**src/rtl/seg_bcd_capture_if.sv**
```systemverilog
// seg_bcd_capture_if: seven-segment bus plus recovered-value outputs; err_cnt exists only with CAPTURE_ERR_CNT_EN
interface seg_bcd_capture_if #(parameter int NDIG = 4);
  logic [6:0] seg;
  logic [NDIG-1:0] an;
  logic [4*NDIG-1:0] bcd_out;
  logic [NDIG-1:0] digit_err;
  logic frame_valid;
`ifdef CAPTURE_ERR_CNT_EN
  logic [7:0] err_cnt;
  modport master(output seg, an, input bcd_out, digit_err, frame_valid, err_cnt);
  modport slave(input seg, an, output bcd_out, digit_err, frame_valid, err_cnt);
`else
  modport master(output seg, an, input bcd_out, digit_err, frame_valid);
  modport slave(input seg, an, output bcd_out, digit_err, frame_valid);
`endif
endinterface

```
**src/rtl/seg_bcd_capture.sv**
```systemverilog
// seg_bcd_capture: recovers BCD digits from a multiplexed seven-segment bus; CAPTURE_ERR_CNT_EN adds err_cnt
module seg_bcd_capture #(
  parameter int NDIG = 4,
  parameter int STABLE_CYCLES = 4
) (
  input logic clk,
  input logic rst,
  seg_bcd_capture_if.slave bus
);
  typedef enum logic [1:0] {IDLE, DWELL, HELD} state_t;
  state_t state, state_n;
  logic [6:0] s_seg, p_seg;
  logic [NDIG-1:0] s_an, p_an, cap_sel, seen, err_q;
  logic [4*NDIG-1:0] bcd_q;
  logic [7:0] cnt, cnt_n;
  logic [3:0] dec_bcd, cap_bcd;
  logic dec_err, cap_err, cap, cap_en, fv, legal, same;
  assign legal = $onehot(~s_an);
  assign same = {s_an, s_seg} == {p_an, p_seg};
  // register the pins once, and keep the previous sample for the stability compare
  always_ff @(posedge clk)
    if (rst) begin
      s_seg <= '0;
      p_seg <= '0;
      s_an <= '1;
      p_an <= '1;
    end else begin
      s_seg <= bus.seg;
      s_an <= bus.an;
      p_seg <= s_seg;
      p_an <= s_an;
    end
  // segment pattern to BCD; blank reads as F, anything unknown as E with err
  always_comb begin
    dec_err = 1'b0;
    case (s_seg)
      7'h7E: dec_bcd = 4'd0;
      7'h30: dec_bcd = 4'd1;
      7'h6D: dec_bcd = 4'd2;
      7'h79: dec_bcd = 4'd3;
      7'h33: dec_bcd = 4'd4;
      7'h5B: dec_bcd = 4'd5;
      7'h5F: dec_bcd = 4'd6;
      7'h70: dec_bcd = 4'd7;
      7'h7F: dec_bcd = 4'd8;
      7'h7B: dec_bcd = 4'd9;
      7'h00: dec_bcd = 4'hF;
      default: begin
        dec_bcd = 4'hE;
        dec_err = 1'b1;
      end
    endcase
  end
  // state and dwell counter
  always_ff @(posedge clk) begin
    state <= rst ? IDLE : state_n;
    cnt <= rst ? 8'd0 : cnt_n;
  end
  // a change restarts the dwell at one sample; the last matching sample triggers the capture
  always_comb begin
    state_n = state;
    cnt_n = cnt;
    cap = 1'b0;
    if (!legal) begin
      state_n = IDLE;
      cnt_n = 8'd0;
    end else if (state == IDLE || !same) begin
      state_n = DWELL;
      cnt_n = 8'd1;
    end else if (state == DWELL) begin
      cap = cnt == 8'(STABLE_CYCLES - 1);
      state_n = cap ? HELD : DWELL;
      cnt_n = cap ? cnt : cnt + 8'd1;
    end
  end
  // capture stage: latch decision, selected digit and decoded value
  always_ff @(posedge clk)
    if (rst) begin
      cap_en <= 1'b0;
      cap_sel <= '0;
      cap_bcd <= '0;
      cap_err <= 1'b0;
    end else begin
      cap_en <= cap;
      cap_sel <= ~s_an;
      cap_bcd <= dec_bcd;
      cap_err <= dec_err;
    end
  // apply capture; a full seen mask pulses frame_valid and restarts with any coinciding capture
  always_ff @(posedge clk)
    if (rst) begin
      bcd_q <= '1;
      err_q <= '0;
      seen <= '0;
      fv <= 1'b0;
    end else begin
      fv <= &seen;
      seen <= (&seen ? '0 : seen) | (cap_en ? cap_sel : '0);
      for (int k = 0; k < NDIG; k++)
        if (cap_en && cap_sel[k]) begin
          bcd_q[4*k +: 4] <= cap_bcd;
          err_q[k] <= cap_err;
        end
    end
  assign bus.bcd_out = bcd_q;
  assign bus.digit_err = err_q;
  assign bus.frame_valid = fv;
`ifdef CAPTURE_ERR_CNT_EN
  logic [7:0] ec;
  // saturating count of captures that decoded as illegal
  always_ff @(posedge clk)
    if (rst) ec <= 8'd0;
    else if (cap_en && cap_err && ec != 8'hFF) ec <= ec + 8'd1;
  assign bus.err_cnt = ec;
`endif
endmodule
```
**src/flat_wrapper.sv**
```systemverilog
// flat-port wrapper written by rule: the top's interface ports become plain ports
module seg_bcd_capture_flat 
#(
  parameter int NDIG = 4,
  parameter int STABLE_CYCLES = 4
)
  (clk, rst, bus_seg, bus_an, bus_bcd_out, bus_digit_err, bus_frame_valid);
  seg_bcd_capture_if #(.NDIG(NDIG)) bus_i ();
  input logic clk;
  input logic rst;
  input wire logic [$bits(bus_i.seg)-1:0] bus_seg;
  input wire logic [$bits(bus_i.an)-1:0] bus_an;
  output wire logic [$bits(bus_i.bcd_out)-1:0] bus_bcd_out;
  output wire logic [$bits(bus_i.digit_err)-1:0] bus_digit_err;
  output wire logic [$bits(bus_i.frame_valid)-1:0] bus_frame_valid;
  assign bus_i.seg = bus_seg;
  assign bus_i.an = bus_an;
  assign bus_bcd_out = bus_i.bcd_out;
  assign bus_digit_err = bus_i.digit_err;
  assign bus_frame_valid = bus_i.frame_valid;
  seg_bcd_capture #(.NDIG(NDIG), .STABLE_CYCLES(STABLE_CYCLES)) u_core (.clk(clk), .rst(rst), .bus(bus_i));
endmodule
```
**config.mk**
```make
export PLATFORM = asap7
export DESIGN_NAME = seg_bcd_capture_flat
export DESIGN_NICKNAME = d
export VERILOG_FILES = /design/src/rtl/seg_bcd_capture_if.sv /design/src/rtl/seg_bcd_capture.sv /design/src/flat_wrapper.sv
export SDC_FILE = /design/constraint.sdc
export NUM_CORES = 1
export LEC_CHECK = 0
export BUFFER_PORTS_ARGS = -buffer_cell BUFx2_ASAP7_75t_R
export CELL_PAD_IN_SITES_DETAIL_PLACEMENT = 0
export CELL_PAD_IN_SITES_GLOBAL_PLACEMENT = 1
export CORE_MARGIN = 2.5
export CORE_UTILIZATION = 38
export CORNER = TC
export CTS_BUF_LIST = BUFx4_ASAP7_75t_R
export CTS_CLUSTER_SIZE = 14
export DETAILED_ROUTE_END_ITERATION = 10
export PLACE_DENSITY_LB_ADDON = 0.1
export SLEW_MARGIN = 20
export SYNTH_ARGS = -nofsm -noshare
export SYNTH_HDL_FRONTEND = slang
export SYNTH_SLANG_ARGS = --single-unit
```
**constraint.sdc**
```tcl
# times in ps, capacitances in fF
create_clock -name clk -period 473 [get_ports clk]
set_clock_uncertainty 20 [all_clocks]
set_input_delay 23.65 -clock clk [delete_from_list [all_inputs] [get_ports clk]]
set_output_delay 23.65 -clock clk [all_outputs]
set_load 5 [all_outputs]
```
==> metrics.sh, run 1 <==
RUN_STATUS='finished clean'
YOSYS_WARNINGS=1
POWER_DENSITY_mW_PER_MM2=6360
FIRST_PASS_ITERS=3
SYNTH_AREA_LEADER_CELL='DFFHQNx1_ASAP7_75t_R'
TNS_PS=0
SYNTHXORXNORAREAFRAC_PCT=4.38
VIAS_PER_CELL=5.61
WIRELENGTH_M2_UM=300
MAX-CLOCK-PATH-BUFFERS=2
INITIAL_DETAILED_ROUTING_VIOLATION_COUNT=21
SYNTH_ADDER_AREA_SHARE_PCT=0
POST_SYNTH_AND_OR_NAND_NOR_AREA_FRACTION_PCT=28.5
P_COMB_SHARE_PCT=7.9
TOTAL_OF_MAX_CAP_VIOLATIONS=0
ROOT_BUFFER='BUFx4_ASAP7_75t_R'
ROW_COUNT=37
DIE-WIDTH_UM=15.3
WORSTHOLDSTART='bus_seg[1]'
GRT_PASS1_WL_UM=1120
TIMING.CRITICAL_PATH.FANOUT_MAX=9
CRIT_PATH_MAX_INCR_DELAY_PS=74
SYNTHTOLAYOUTAREAGROWTH_PCT=18.5
CLOCK-SINKS=67
POSTSYNTH.ASYNCRESETSHARE_PCT=0
PATH_CLK_SLEW_PS=26
FINAL_SLEW_VIOLATIONS=0
P_SWITCHING_uW=81.4
SYNTH_TOP_AREA_SHARE_PCT=48.1
WORST_SETUP_PATH_END_KIND='register'
HOLD_SLACK_FINAL_PS=6.26
CRIT_PATH_CELL_TRACE='INVx1 > OA22x2 > AND4x1 > AND4x2 > AND3x2'
DIEAREA_UM2=235
VIA_COUNT_OF_THE_FIRST_GLOBAL_ROUTING_PASS=2443
PWR-SHARE-SEQ_PCT=57.9
CTS.REPAIR.RESIZED=0
STARTING_UTILIZATION_OF_THE_CORE_AREA_PCT=39.6
HTREE_LEVELS=3
SYNTHESIZED_AREA_PER_CELL_UM2=0.136
PIN_COUNT_OF_THE_BIGGEST_NET_ENTERING_GLOBAL_ROUTING=33
CRITPATHREQUIREDTIME_PS=504
CTS.REPAIR_TIMING.SETUP_BUFFER_COUNT=0
POWER.LEAKAGE_uW=0.0428
SYNTH_TOP_FLOP_CELL='DFFHQNx1_ASAP7_75t_R'
WORST_SETUP_PATH_STARTPOINT='u_core.s_seg[2]'
GRT.OVERFLOW.TOTAL=0
NUMPORTBUFFERS=33
IRDROPWORSTVDD_V=0.00151
POWER.SHARE.SWITCHING_PCT=26.6
CTS_HOLD_REPAIR.BUFFERS=34
SYNTH_TOP_CELLS_BY_AREA='DFFHQNx1_ASAP7_75t_R, NAND2x1_ASAP7_75t_R, AO21x1_ASAP7_75t_R, INVx1_ASAP7_75t_R, NOR2x1_ASAP7_75t_R'
DETAILED_PLACE_HPWL_UM=515
LAYOUT-DRIVE-GT1-SHARE_PCT=38.2
PATH_TYPE_OF_THE_WORST_MIN_DELAY_PATH='input port to register'
FIN_CRIT_PS=296
SEQ_AREA_FRAC_SYNTH_PCT=48.1
INTERNAL-POWER_uW=225
GR-USAGE-ALL-LAYERS_PCT=3.76
PLACE.GP.CONGESTION=0.519
FINAL_NETS=380
TIGHTESTPINTRANSITION_PS=101
POST-ROUTE-DRC-COUNT=0
ANTENNADIODECOUNT=0
CTS_INSERTED_BUFFERS=9
SYN-CELL-AREA_UM2=40.6
CRIT_SLOWEST_CELL='DFFHQNx1_ASAP7_75t_R'
DR_TOTAL_VIAS=2504
ROUTEDWLPERCELL_UM=1.58
REPORT.FINAL.HOLD_VIOL_COUNT=0
DRT.ANTENNA.VIOLATING_NETS=0
WORST_PATH_DOMINANT_CELL_FAMILY='simple AND/OR/NAND/NOR gates'
M3ROUTEDLENGTH_UM=336
FLOORPLAN.CORE_AREA_UM2=102
M4_WIRELENGTH_UM=40
TIMING.SETUP.CRITICAL_PATH_CLASS='register to register'
YS_FF_LATCH=67
MAX_CLOCK_FREQ_MHz=3380
SYNTH_COMPOUND_AREA_SHARE_PCT=11.8
CP_DATA_ARRIVAL_TIME_PS=326
SYNTH_FP_NETS=312
CLKLATENCYLATEPIN_PS=63
RSZ0062_AT_GRT='no'
TIMING.MAX_SLEW.REL_SLACK_PCT=68.3
IO-PIN-COUNT=34
CHIPHEIGHT_UM=15.3
SHARE_OF_POWER_BURNED_IN_THE_CLOCK_NETWORK_PCT=34.2
CRITPATHBUFINV=1
FINAL_MIN_PERIOD_OVER_CLOCK_PERIOD_PCT=62.5
SYNTH_COMB_AREA_LEADER='simple AND/OR/NAND/NOR gates'
R2R_STARTPOINT='u_core.s_seg[2]'
TIMING.CRITICAL_PATH.FROM_TYPE='register'
TRITONCTS='done'
ROUTED_WL_UM=706
SYNTHESIS.INSTANCES=299
REPORT.FINAL.SETUP_VIOL=0
YS_TYPES=35
[final cells by class]
| type | instances | area (µm²) |
|---|---|---|
| fill | 542 | 54.4 |
| sequential | 67 | 19.5 |
| tap | 74 | 2.16 |
| inverter | 40 | 1.75 |
| multi-input combinational | 180 | 18.1 |
| timing repair buffer | 69 | 5.06 |
| clock buffer | 9 | 0.919 |
| clock inverter | 7 | 0.539 |
[worst reg2reg max path: cells and delay by family, from the launching register on]
kind	cells	stage delay, ps
simple gates	3	128
compound gates	1	30
buf+inv	1	32
flops	1	74
[state kept, by name, indices dropped and copies added (netlist names)]
name,flops
u_core.p_an,4
u_core.s_an,4
u_core.cap_sel,4
u_core.cap_bcd,4
u_core.bus.frame_valid,1
u_core.bus.digit_err,4
u_core.cnt,8
u_core.p_seg,7
u_core.seen,4
u_core.cap_en,1
u_core.bus.bcd_out,16
u_core.cap_err,1
u_core.s_seg,7
u_core.state,2
[Yosys cell counts (2+ instances only)]
cell and count:
DFFHQNx1_ASAP7_75t_R 67, NAND2x1_ASAP7_75t_R 45, INVx1_ASAP7_75t_R 40, AO21x1_ASAP7_75t_R 20, NOR2x1_ASAP7_75t_R 20, AND2x2_ASAP7_75t_R 13, OR2x2_ASAP7_75t_R 10, OR4x1_ASAP7_75t_R 9
OA21x2_ASAP7_75t_R 8, XNOR2x2_ASAP7_75t_R 7, AND3x1_ASAP7_75t_R 6, AND4x1_ASAP7_75t_R 6, BUFx2_ASAP7_75t_R 6, OA211x2_ASAP7_75t_R 5, OAI21x1_ASAP7_75t_R 5, AND3x2_ASAP7_75t_R 4
BUFx6f_ASAP7_75t_R 3, OR3x1_ASAP7_75t_R 3, XOR2x2_ASAP7_75t_R 3, BUFx3_ASAP7_75t_R 2, OA22x2_ASAP7_75t_R 2, OR5x1_ASAP7_75t_R 2
[cells by family (layout without fill, tap and decap cells)]
kind of cell / count (synthesis) / after routing
buffers and inverters: 52 / 125
and+or+nand+nor: 124 / 124
xor gates and xnor gates: 11 / 11
DFF: 67 / 67
AOI/OAI and AO/OA: 45 / 45
[stage by stage]
step	setup WS [ps]	power (µW)	instance area, µm²	util, %	std cells
floorplan	192	201	40.6	-	299
global placement	180	204	44.2	43.1	396
detailed placement	178	204	44.2	43.1	396
CTS	180	308	48.1	46.9	446
global route	171	315	48.1	46.9	446
finish	178	306	48.1	46.9	446
[path summary, 6_finish.rpt]
| path | to | slack, ps | depth (start not counted) |
|---|---|---|---|
| setup / recovery | u_core.cnt[6] | 178 | 5 |
| hold / removal | u_core.s_seg[1] | 6 | 5 |
| setup reg to reg | u_core.cnt[6] | 178 | 5 |
| hold reg to reg | u_core.p_an[0] | 37 | 1 |
[routing by layer]
layer	vias up	part of all wire, %	global-route usage (%)
M7	-	0	0
M1	1100	-	-
M6	0	0	0
M5	0	4.0	1.50
M4	30	5.7	1.60
M3	72	48	7.60
M2	1302	42	7.57
[power groups by stage]
stage	registers [µW]	clock network (µW)	logic, µW
2_1_floorplan	181	0	19.6
3_3_place_gp	184	0	19.6
3_5_place_dp	184	0	19.6
4_1_cts	177	106	24.2
5_1_grt	178	112	25.4
6_report	177	105	24.1
[layout by cell type (no fill, tap or decap), types with 2 or more instances in the layout]
cell                  instances
AND2x2_ASAP7_75t_R           13
AND3x1_ASAP7_75t_R            6
AND3x2_ASAP7_75t_R            4
AND4x1_ASAP7_75t_R            6
AO21x1_ASAP7_75t_R           20
BUFx2_ASAP7_75t_R            67
BUFx3_ASAP7_75t_R             2
BUFx4_ASAP7_75t_R             9
DFFHQNx1_ASAP7_75t_R         67
INVx1_ASAP7_75t_R            40
INVx2_ASAP7_75t_R             3
INVx5_ASAP7_75t_R             2
NAND2x1_ASAP7_75t_R          45
NOR2x1_ASAP7_75t_R           20
OA211x2_ASAP7_75t_R           5
OA21x2_ASAP7_75t_R            8
OA22x2_ASAP7_75t_R            2
OAI21x1_ASAP7_75t_R           5
OR2x2_ASAP7_75t_R            10
OR3x1_ASAP7_75t_R             3
OR4x1_ASAP7_75t_R             9
OR5x1_ASAP7_75t_R             2
XNOR2x2_ASAP7_75t_R           7
XOR2x2_ASAP7_75t_R            3
Power figures use the tool's default switching activity.
==> run 2: changes to the inputs <==
Clock period 473 ps to 260 ps, I/O delays scaled along.
==> run 2 against run 1 <==
  * Total power increased by 86%
  * Largest cell class unchanged
  * Global-route usage rose by 0.34 points
  * Count of clock-buffer cells in the layout is the same
  * Via count increased by 10%
  * The run now ends with negative setup slack unresolved
  * Setup slack got worse by 180 ps
  * Flip-flop and latch count is the same
  * Sequential power increased by 81%
  * Critical endpoint is now u_core.cap_en
  * Die area did not move
  * Final area grew 7.9%
  * Routed wire length is 8.8% higher
  * Final cell count is 9.6% higher
  * Fmax is 11% higher
==> metrics.sh, run 2 (same netlist as run 1, synthesis figures left out) <==
TIMING.CRITICAL_PATH.FANOUT_MAX=5  # -4
WORST_SETUP_PATH_END_KIND='register'
CLOCK-SINKS=67  # unchanged
POWER_DENSITY_mW_PER_MM2=11000  # +73%
MAX-CLOCK-PATH-BUFFERS=2  # unchanged
R2R_STARTPOINT='u_core.s_an[2]'
CP_DATA_ARRIVAL_TIME_PS=297  # -29 ps
TIMING.MAX_SLEW.REL_SLACK_PCT=69.4  # +1.1 points
WORST_SETUP_PATH_STARTPOINT='u_core.s_an[2]'
VIOLATED_CHECKS='negative setup slack'
FIRST_PASS_ITERS=4  # +1
GRT_PASS1_WL_UM=1230  # +9.6%
DP_CELLS=426  # +7.6%
SETUP_SLACK_PS=-7.16  # -185 ps
TRITONCTS='done'
FINAL_MIN_PERIOD_OVER_CLOCK_PERIOD_PCT=103  # +40 points
DRT.ANTENNA.VIOLATING_NETS=0  # unchanged
REG2REGPATHDEPTH=5  # unchanged
ANTENNADIODECOUNT=0  # unchanged
DIEAREA_UM2=235  # unchanged
TIMING.SETUP.CRITICAL_PATH_CLASS='register to register'
DR_TOTAL_VIAS=2756  # +10%
FIN_CRIT_PS=267  # -28.3 ps
HOLD_SLACK_FINAL_PS=1.91  # -4.35 ps
IO-PIN-COUNT=34  # unchanged
POWER.LEAKAGE_uW=0.0492  # +15%
PATH_TYPE_OF_THE_WORST_MIN_DELAY_PATH='input port to register'
TIMING.REG2REG.SETUP_SLACK_PS=-7  # -185 ps
FLOORPLAN.CORE_AREA_UM2=102  # unchanged
VIAS_PER_CELL=5.64  # +0.39%
GR-USAGE-ALL-LAYERS_PCT=4.10  # +0.34 points
TOTAL_OF_MAX_CAP_VIOLATIONS=0  # unchanged
GRT.OVERFLOW.TOTAL=0  # unchanged
VIA_COUNT_OF_THE_FIRST_GLOBAL_ROUTING_PASS=2637  # +7.9%
PATH_CLK_SLEW_PS=23  # -3 ps
PIN_COUNT_OF_THE_BIGGEST_NET_ENTERING_GLOBAL_ROUTING=33  # unchanged
FILLCELLCOUNT=546  # +0.74%
REG2REG_TO='u_core.cap_en'
FINAL_NETS=423  # +11%
TIGHTESTPINTRANSITION_PS=97.8  # -3.55 ps
TIMING.CRITICAL_PATH.FROM_TYPE='register'
CLKLATENCYLATEPIN_PS=63  # about the same
RUN_STATUS='complete, but fails checks'
RSZ0062_AT_GRT='yes'
ROUTED_WL_UM=768  # +8.8%
ROOT_BUFFER='BUFx4_ASAP7_75t_R'
CHIPHEIGHT_UM=15.3  # unchanged
FOOTPRINT_OF_THE_MULTI_INPUT_GATES_UM2=18.3  # +0.64%
LAYOUT.CORE_UTILIZATION_PCT=50.6  # +3.7 points
REPORT.FINAL.SETUP_VIOL=9  # +9
SYNTHTOLAYOUTAREAGROWTH_PCT=27.8
INITIAL_DETAILED_ROUTING_VIOLATION_COUNT=38  # +81%
CRITPATHREQUIREDTIME_PS=290  # -214 ps
PLACE.GP.CONGESTION=0.518  # -0.35%
STARTING_UTILIZATION_OF_THE_CORE_AREA_PCT=39.6  # unchanged
IRDROPWORSTVDD_V=0.00323  # +110%
LAYOUT-DRIVE-GT1-SHARE_PCT=45.5  # +7.4 points
MOST-COMMON-LAYOUT-CELLS='BUFx2_ASAP7_75t_R, DFFHQNx1_ASAP7_75t_R, NAND2x1_ASAP7_75t_R'
NUMPORTBUFFERS=33  # unchanged
HTREE_LEVELS=3  # unchanged
FF_LATCH_AREA_UM2=19.6  # about the same
ROW_COUNT=37  # unchanged
FINAL_SLEW_VIOLATIONS=0  # unchanged
MAX_CLOCK_FREQ_MHz=3740  # +11%
CTS_INSERTED_BUFFERS=9  # unchanged
REPORT.FINAL.HOLD_VIOL_COUNT=0  # unchanged
CRITPATHCAPTURE='u_core.cap_en'
DIE-WIDTH_UM=15.3  # unchanged
ROUTEDWLPERCELL_UM=1.57  # -0.78%
LAYOUT.CELLS.MOST_COMMON='BUFx2_ASAP7_75t_R'
POST-ROUTE-DRC-COUNT=0  # unchanged
NUMBER_OF_FLIP_FLOPS_UNDER_THE_LARGEST_REGISTER_NAME=16  # unchanged
DETAILED_PLACE_HPWL_UM=560  # +8.8%
FINISH.CELL_COUNT_WITHOUT_FILLERS=489  # +9.6%
==> run 2: repair_timing <==
item,in CTS,in global routing
pin swaps,12,1
hold buffers,42,0
setup buffers,3,1
endpoints found under the hold margin,31,0
gates resized for setup,4,0
setup endpoints to repair,12,13
gates cloned,1,0
==> run 2: power by group <==
part | internal (µW) | switching [µW]
sequential | 310 | 10.0
combinational | 34.4 | 23.8
clock | 73.3 | 118
==> run 2: layout make-up <==
| class | count | area share, % |
|---|---|---|
| inverters | 40 | 3.46 |
| clock inverters | 7 | 1.04 |
| well taps | 74 | 4.16 |
| repair buffers | 111 | 16.7 |
| clock buffers | 9 | 1.77 |
| flip-flops and latches | 67 | 37.7 |
| multi-input cells | 181 | 35.2 |
==> run 2: worst max-delay path: stages, from the launching register on <==
cell,delay [ps]
DFFHQNx1_ASAP7_75t_R,71
XOR2x1_ASAP7_75t_R,28
AND3x1_ASAP7_75t_R,28
OA31x2_ASAP7_75t_R,30
AND4x2_ASAP7_75t_R,45
AND3x2_ASAP7_75t_R,32
==> run 2: worst min-delay path by stage <==
stage / slack [ps] / cells past startpoint / end / start
after floorplan: -1 / 1 / u_core.s_seg[0] / bus_seg[0]
after global routing: 0.4 / 5 / u_core.s_an[1] / bus_an[1]
after CTS: 0.4 / 5 / u_core.s_an[1] / bus_an[1]
after detailed placement: 16 / 2 / u_core.s_seg[5] / bus_seg[5]
final: 2 / 5 / u_core.s_an[1] / bus_an[1]
after global placement: 16 / 2 / u_core.s_seg[0] / bus_seg[0]
==> run 2: metrics by stage <==
stage | setup TNS (ps) | setup WS, ps | instance area (µm²) | total power, µW
finish | -42.0 | -7.16 | 51.9 | 570
global route | -112 | -13.2 | 51.9 | 586
CTS | -45.0 | -7.87 | 51.8 | 573
detailed placement | -158 | -21.8 | 46.8 | 379
global placement | -133 | -19.4 | 46.8 | 379
floorplan | -75.4 | -15.8 | 40.6 | 366
==> run 2: routing by layer <==
| layer | routed length (µm) | track usage (%) | up-vias | share of wire, % |
|---|---|---|---|---|
| M2 | 321 | 8.73 | 1457 | 42 |
| M7 | 0 | 0 | - | 0 |
| M3 | 366 | 7.95 | 86 | 48 |
| M5 | 26 | 1.62 | 2 | 3.4 |
| M6 | 0 | 0 | 0 | 0 |
| M4 | 53 | 1.65 | 23 | 6.9 |
| M1 | - | - | 1188 | - |
==> run 3: changes to the inputs <==
Settings changed: SETUP_SLACK_MARGIN set to 30.0.
==> run 3 against run 2 <==
  * The flow still finishes with violations (negative setup slack)
  * Count of clock-buffer cells in the layout is 1 higher
  * Combinational power is 0.7% higher
  * Worst hold slack better by 0.40 ps
  * Flip-flop and latch count stayed put
  * Critical path type unchanged
==> metrics.sh, run 3 (same netlist as run 1, synthesis figures left out) <==
RUN_STATUS='complete, but fails checks'
VIOLATED_CHECKS='negative setup slack'
ROW_COUNT=37  # unchanged
GRT_PASS1_WL_UM=1250  # +1.7%
GRT.BUSIEST_LAYER='M2'
WORST_SETUP_PATH_STARTPOINT='u_core.s_an[3]'
MAX_CLOCK_FREQ_MHz=3730  # -0.39%
CRIT_SLOWEST_CELL='DFFHQNx1_ASAP7_75t_R'
CLOCK-SINKS=67  # unchanged
INITIAL_DETAILED_ROUTING_VIOLATION_COUNT=38  # unchanged
FINAL_MIN_PERIOD_OVER_CLOCK_PERIOD_PCT=103  # +0.41 points
TNS_PS=-43.0  # -0.959 ps
POWER_DENSITY_mW_PER_MM2=11000  # +0.56%
FILLCELLCOUNT=537  # -1.6%
ROUTED_WL_UM=744  # -3.1%
PLACE.GP.CONGESTION=0.509  # -1.7%
DRT.ANTENNA.VIOLATING_NETS=0  # unchanged
CRIT_PATH_MAX_INCR_DELAY_PS=72  # about the same
FLOORPLAN.CORE_AREA_UM2=102  # unchanged
POST-ROUTE-DRC-COUNT=0  # unchanged
TIMING.MAX_SLEW.REL_SLACK_PCT=69.6  # +0.17 points
PATH_CLK_SLEW_PS=22  # about the same
REPORT.FINAL.HOLD_VIOL_COUNT=0  # unchanged
GRT_UTIL_M2_PCT=9.22  # +0.49 points
FIN_CRIT_PS=268  # +1.06 ps
CRIT_PATH_CELL_TRACE='XOR2x1 > AND3x1 > OA31x2 > AND4x2 > AND3x2'
DIE-WIDTH_UM=15.3  # unchanged
GRT.M4_USAGE_PCT=1.58  # -0.068 points
LAYOUT.CELLS.MOST_COMMON='BUFx2_ASAP7_75t_R'
WORSTSETUPPATHDEPTH=5  # unchanged
VIA_COUNT_OF_THE_FIRST_GLOBAL_ROUTING_PASS=2638  # +0.038%
TIMING.SETUP.CRITICAL_PATH_CLASS='register to register'
NUMPORTBUFFERS=33  # unchanged
SETUP_SLACK_PS=-8.22  # -1.06 ps
LAYOUT-DRIVE-GT1-SHARE_PCT=45.7  # +0.13 points
HTREE_LEVELS=3  # unchanged
REG2REGPATHDEPTH=5  # unchanged
ROUTEDWLPERCELL_UM=1.52  # -3.3%
GRT.M3_USAGE_PCT=7.85  # -0.10 points
FINAL_NETS=424  # +0.24%
FINAL_SLEW_VIOLATIONS=0  # unchanged
TIGHTESTPINTRANSITION_PS=97.2  # -0.553 ps
CP_DATA_ARRIVAL_TIME_PS=298  # about the same
WORST_SETUP_PATH_END_KIND='register'
DR_TOTAL_VIAS=2678  # -2.8%
DIEAREA_UM2=235  # unchanged
MAX-CLOCK-PATH-BUFFERS=2  # unchanged
STARTING_UTILIZATION_OF_THE_CORE_AREA_PCT=39.6  # unchanged
CHIPHEIGHT_UM=15.3  # unchanged
CLKLATENCYLATEPIN_PS=62  # about the same
SYNTHTOLAYOUTAREAGROWTH_PCT=28.1
PIN_COUNT_OF_THE_BIGGEST_NET_ENTERING_GLOBAL_ROUTING=33  # unchanged
REPORT.FINAL.SETUP_VIOL=6  # -3
TIMING.REG2REG.SETUP_SLACK_PS=-8  # about the same
IO-PIN-COUNT=34  # unchanged
DETAILED_PLACE_HPWL_UM=548  # -2.1%
GR-USAGE-ALL-LAYERS_PCT=4.14  # +0.046 points
ANTENNADIODECOUNT=0  # unchanged
FIRST_PASS_ITERS=3  # -1
RSZ0062_AT_GRT='yes'
POWER.LEAKAGE_uW=0.0491  # -0.17%
WORST_PATH_DOMINANT_CELL_FAMILY='simple AND/OR/NAND/NOR gates'
MOST-COMMON-LAYOUT-CELLS='BUFx2_ASAP7_75t_R, DFFHQNx1_ASAP7_75t_R, NAND2x1_ASAP7_75t_R'
NUMBER_OF_FLIP_FLOPS_UNDER_THE_LARGEST_REGISTER_NAME=16  # unchanged
TRITONCTS='done'
TIMING.CRITICAL_PATH.FROM_TYPE='register'
R2R_STARTPOINT='u_core.s_an[3]'
GRT.OVERFLOW.TOTAL=0  # unchanged
PATH_TYPE_OF_THE_WORST_MIN_DELAY_PATH='input port to register'
IRDROPWORSTVDD_V=0.00323  # +0.13%
CRITPATHREQUIREDTIME_PS=290  # about the same
TOTAL_OF_MAX_CAP_VIOLATIONS=0  # unchanged
CRITPATHCAPTURE='u_core.cnt[5]'
CTS_INSERTED_BUFFERS=9  # unchanged
LAYOUT.CORE_UTILIZATION_PCT=50.7  # +0.085 points
ROOT_BUFFER='BUFx4_ASAP7_75t_R'
CRITPATHBUFINV=0  # unchanged
TIMING.CRITICAL_PATH.FANOUT_MAX=5  # unchanged
REG2REG_TO='u_core.cnt[5]'
VIAS_PER_CELL=5.47  # -3.0%
-- run 3: timing repair --
item	4_1_cts	5_1_grt
setup buffers	3	0
endpoints found under the setup margin	16	16
gates cloned	1	0
hold buffers	42	0
pin swaps	17	8
gates resized for setup	1	2
endpoints found under the hold margin	31	0
-- run 3: routing by layer --
metal / wire [µm] / vias to the layer above
M7: 0 / -
M6: 0 / 0
M5: 28 / 0
M4: 51 / 25
M3: 344 / 97
M2: 321 / 1365
M1: - / 1191
-- run 3: power by group --
group | switching [µW] | internal [µW]
registers | 9.77 | 310
clock network | 116 | 79.7
logic | 23.7 | 34.9
total | 149 | 424
-- run 3: cell type report --
class                           count  area, µm²  area share (%)
Sequential cell                    67       19.5            37.6
Multi-Input combinational cell    181       18.3            35.1
Timing Repair Buffer              112       8.70            16.7
Tap cell                           74       2.16            4.15
Inverter                           40       1.79            3.45
Clock buffer                       10       1.02            1.96
Clock inverter                      6      0.496           0.954
-- run 3: worst min-delay path by stage --
stage          startpoint               to  slack [ps]  cells past startpoint
5_1_grt         bus_an[1]   u_core.s_an[1]         0.7                      5
2_1_floorplan  bus_seg[0]  u_core.s_seg[0]          -1                      1
4_1_cts         bus_an[1]   u_core.s_an[1]         0.3                      5
3_5_place_dp   bus_seg[5]  u_core.s_seg[5]          16                      2
3_3_place_gp   bus_seg[1]  u_core.s_seg[1]          16                      2
6_report        bus_an[1]   u_core.s_an[1]           2                      5
-- run 3: per-stage QoR --
stage	setup slack (ps)	hold WS (ps)	cells	instance area (µm²)	power, µW
2_1_floorplan	-15.8	-0.954	299	40.6	366
3_3_place_gp	-17.9	15.7	428	47.0	380
3_5_place_dp	-21.6	15.8	428	47.0	380
4_1_cts	-8.44	0.324	490	51.9	578
5_1_grt	-14.4	0.741	490	52.0	593
6_report	-8.22	2.31	490	52.0	574
-- run 3: worst min-delay path, cell delays in order --
cell	delay, ps
BUFx2_ASAP7_75t_R	15
BUFx2_ASAP7_75t_R	17
BUFx2_ASAP7_75t_R	17
OR2x2_ASAP7_75t_R	21
BUFx2_ASAP7_75t_R	18
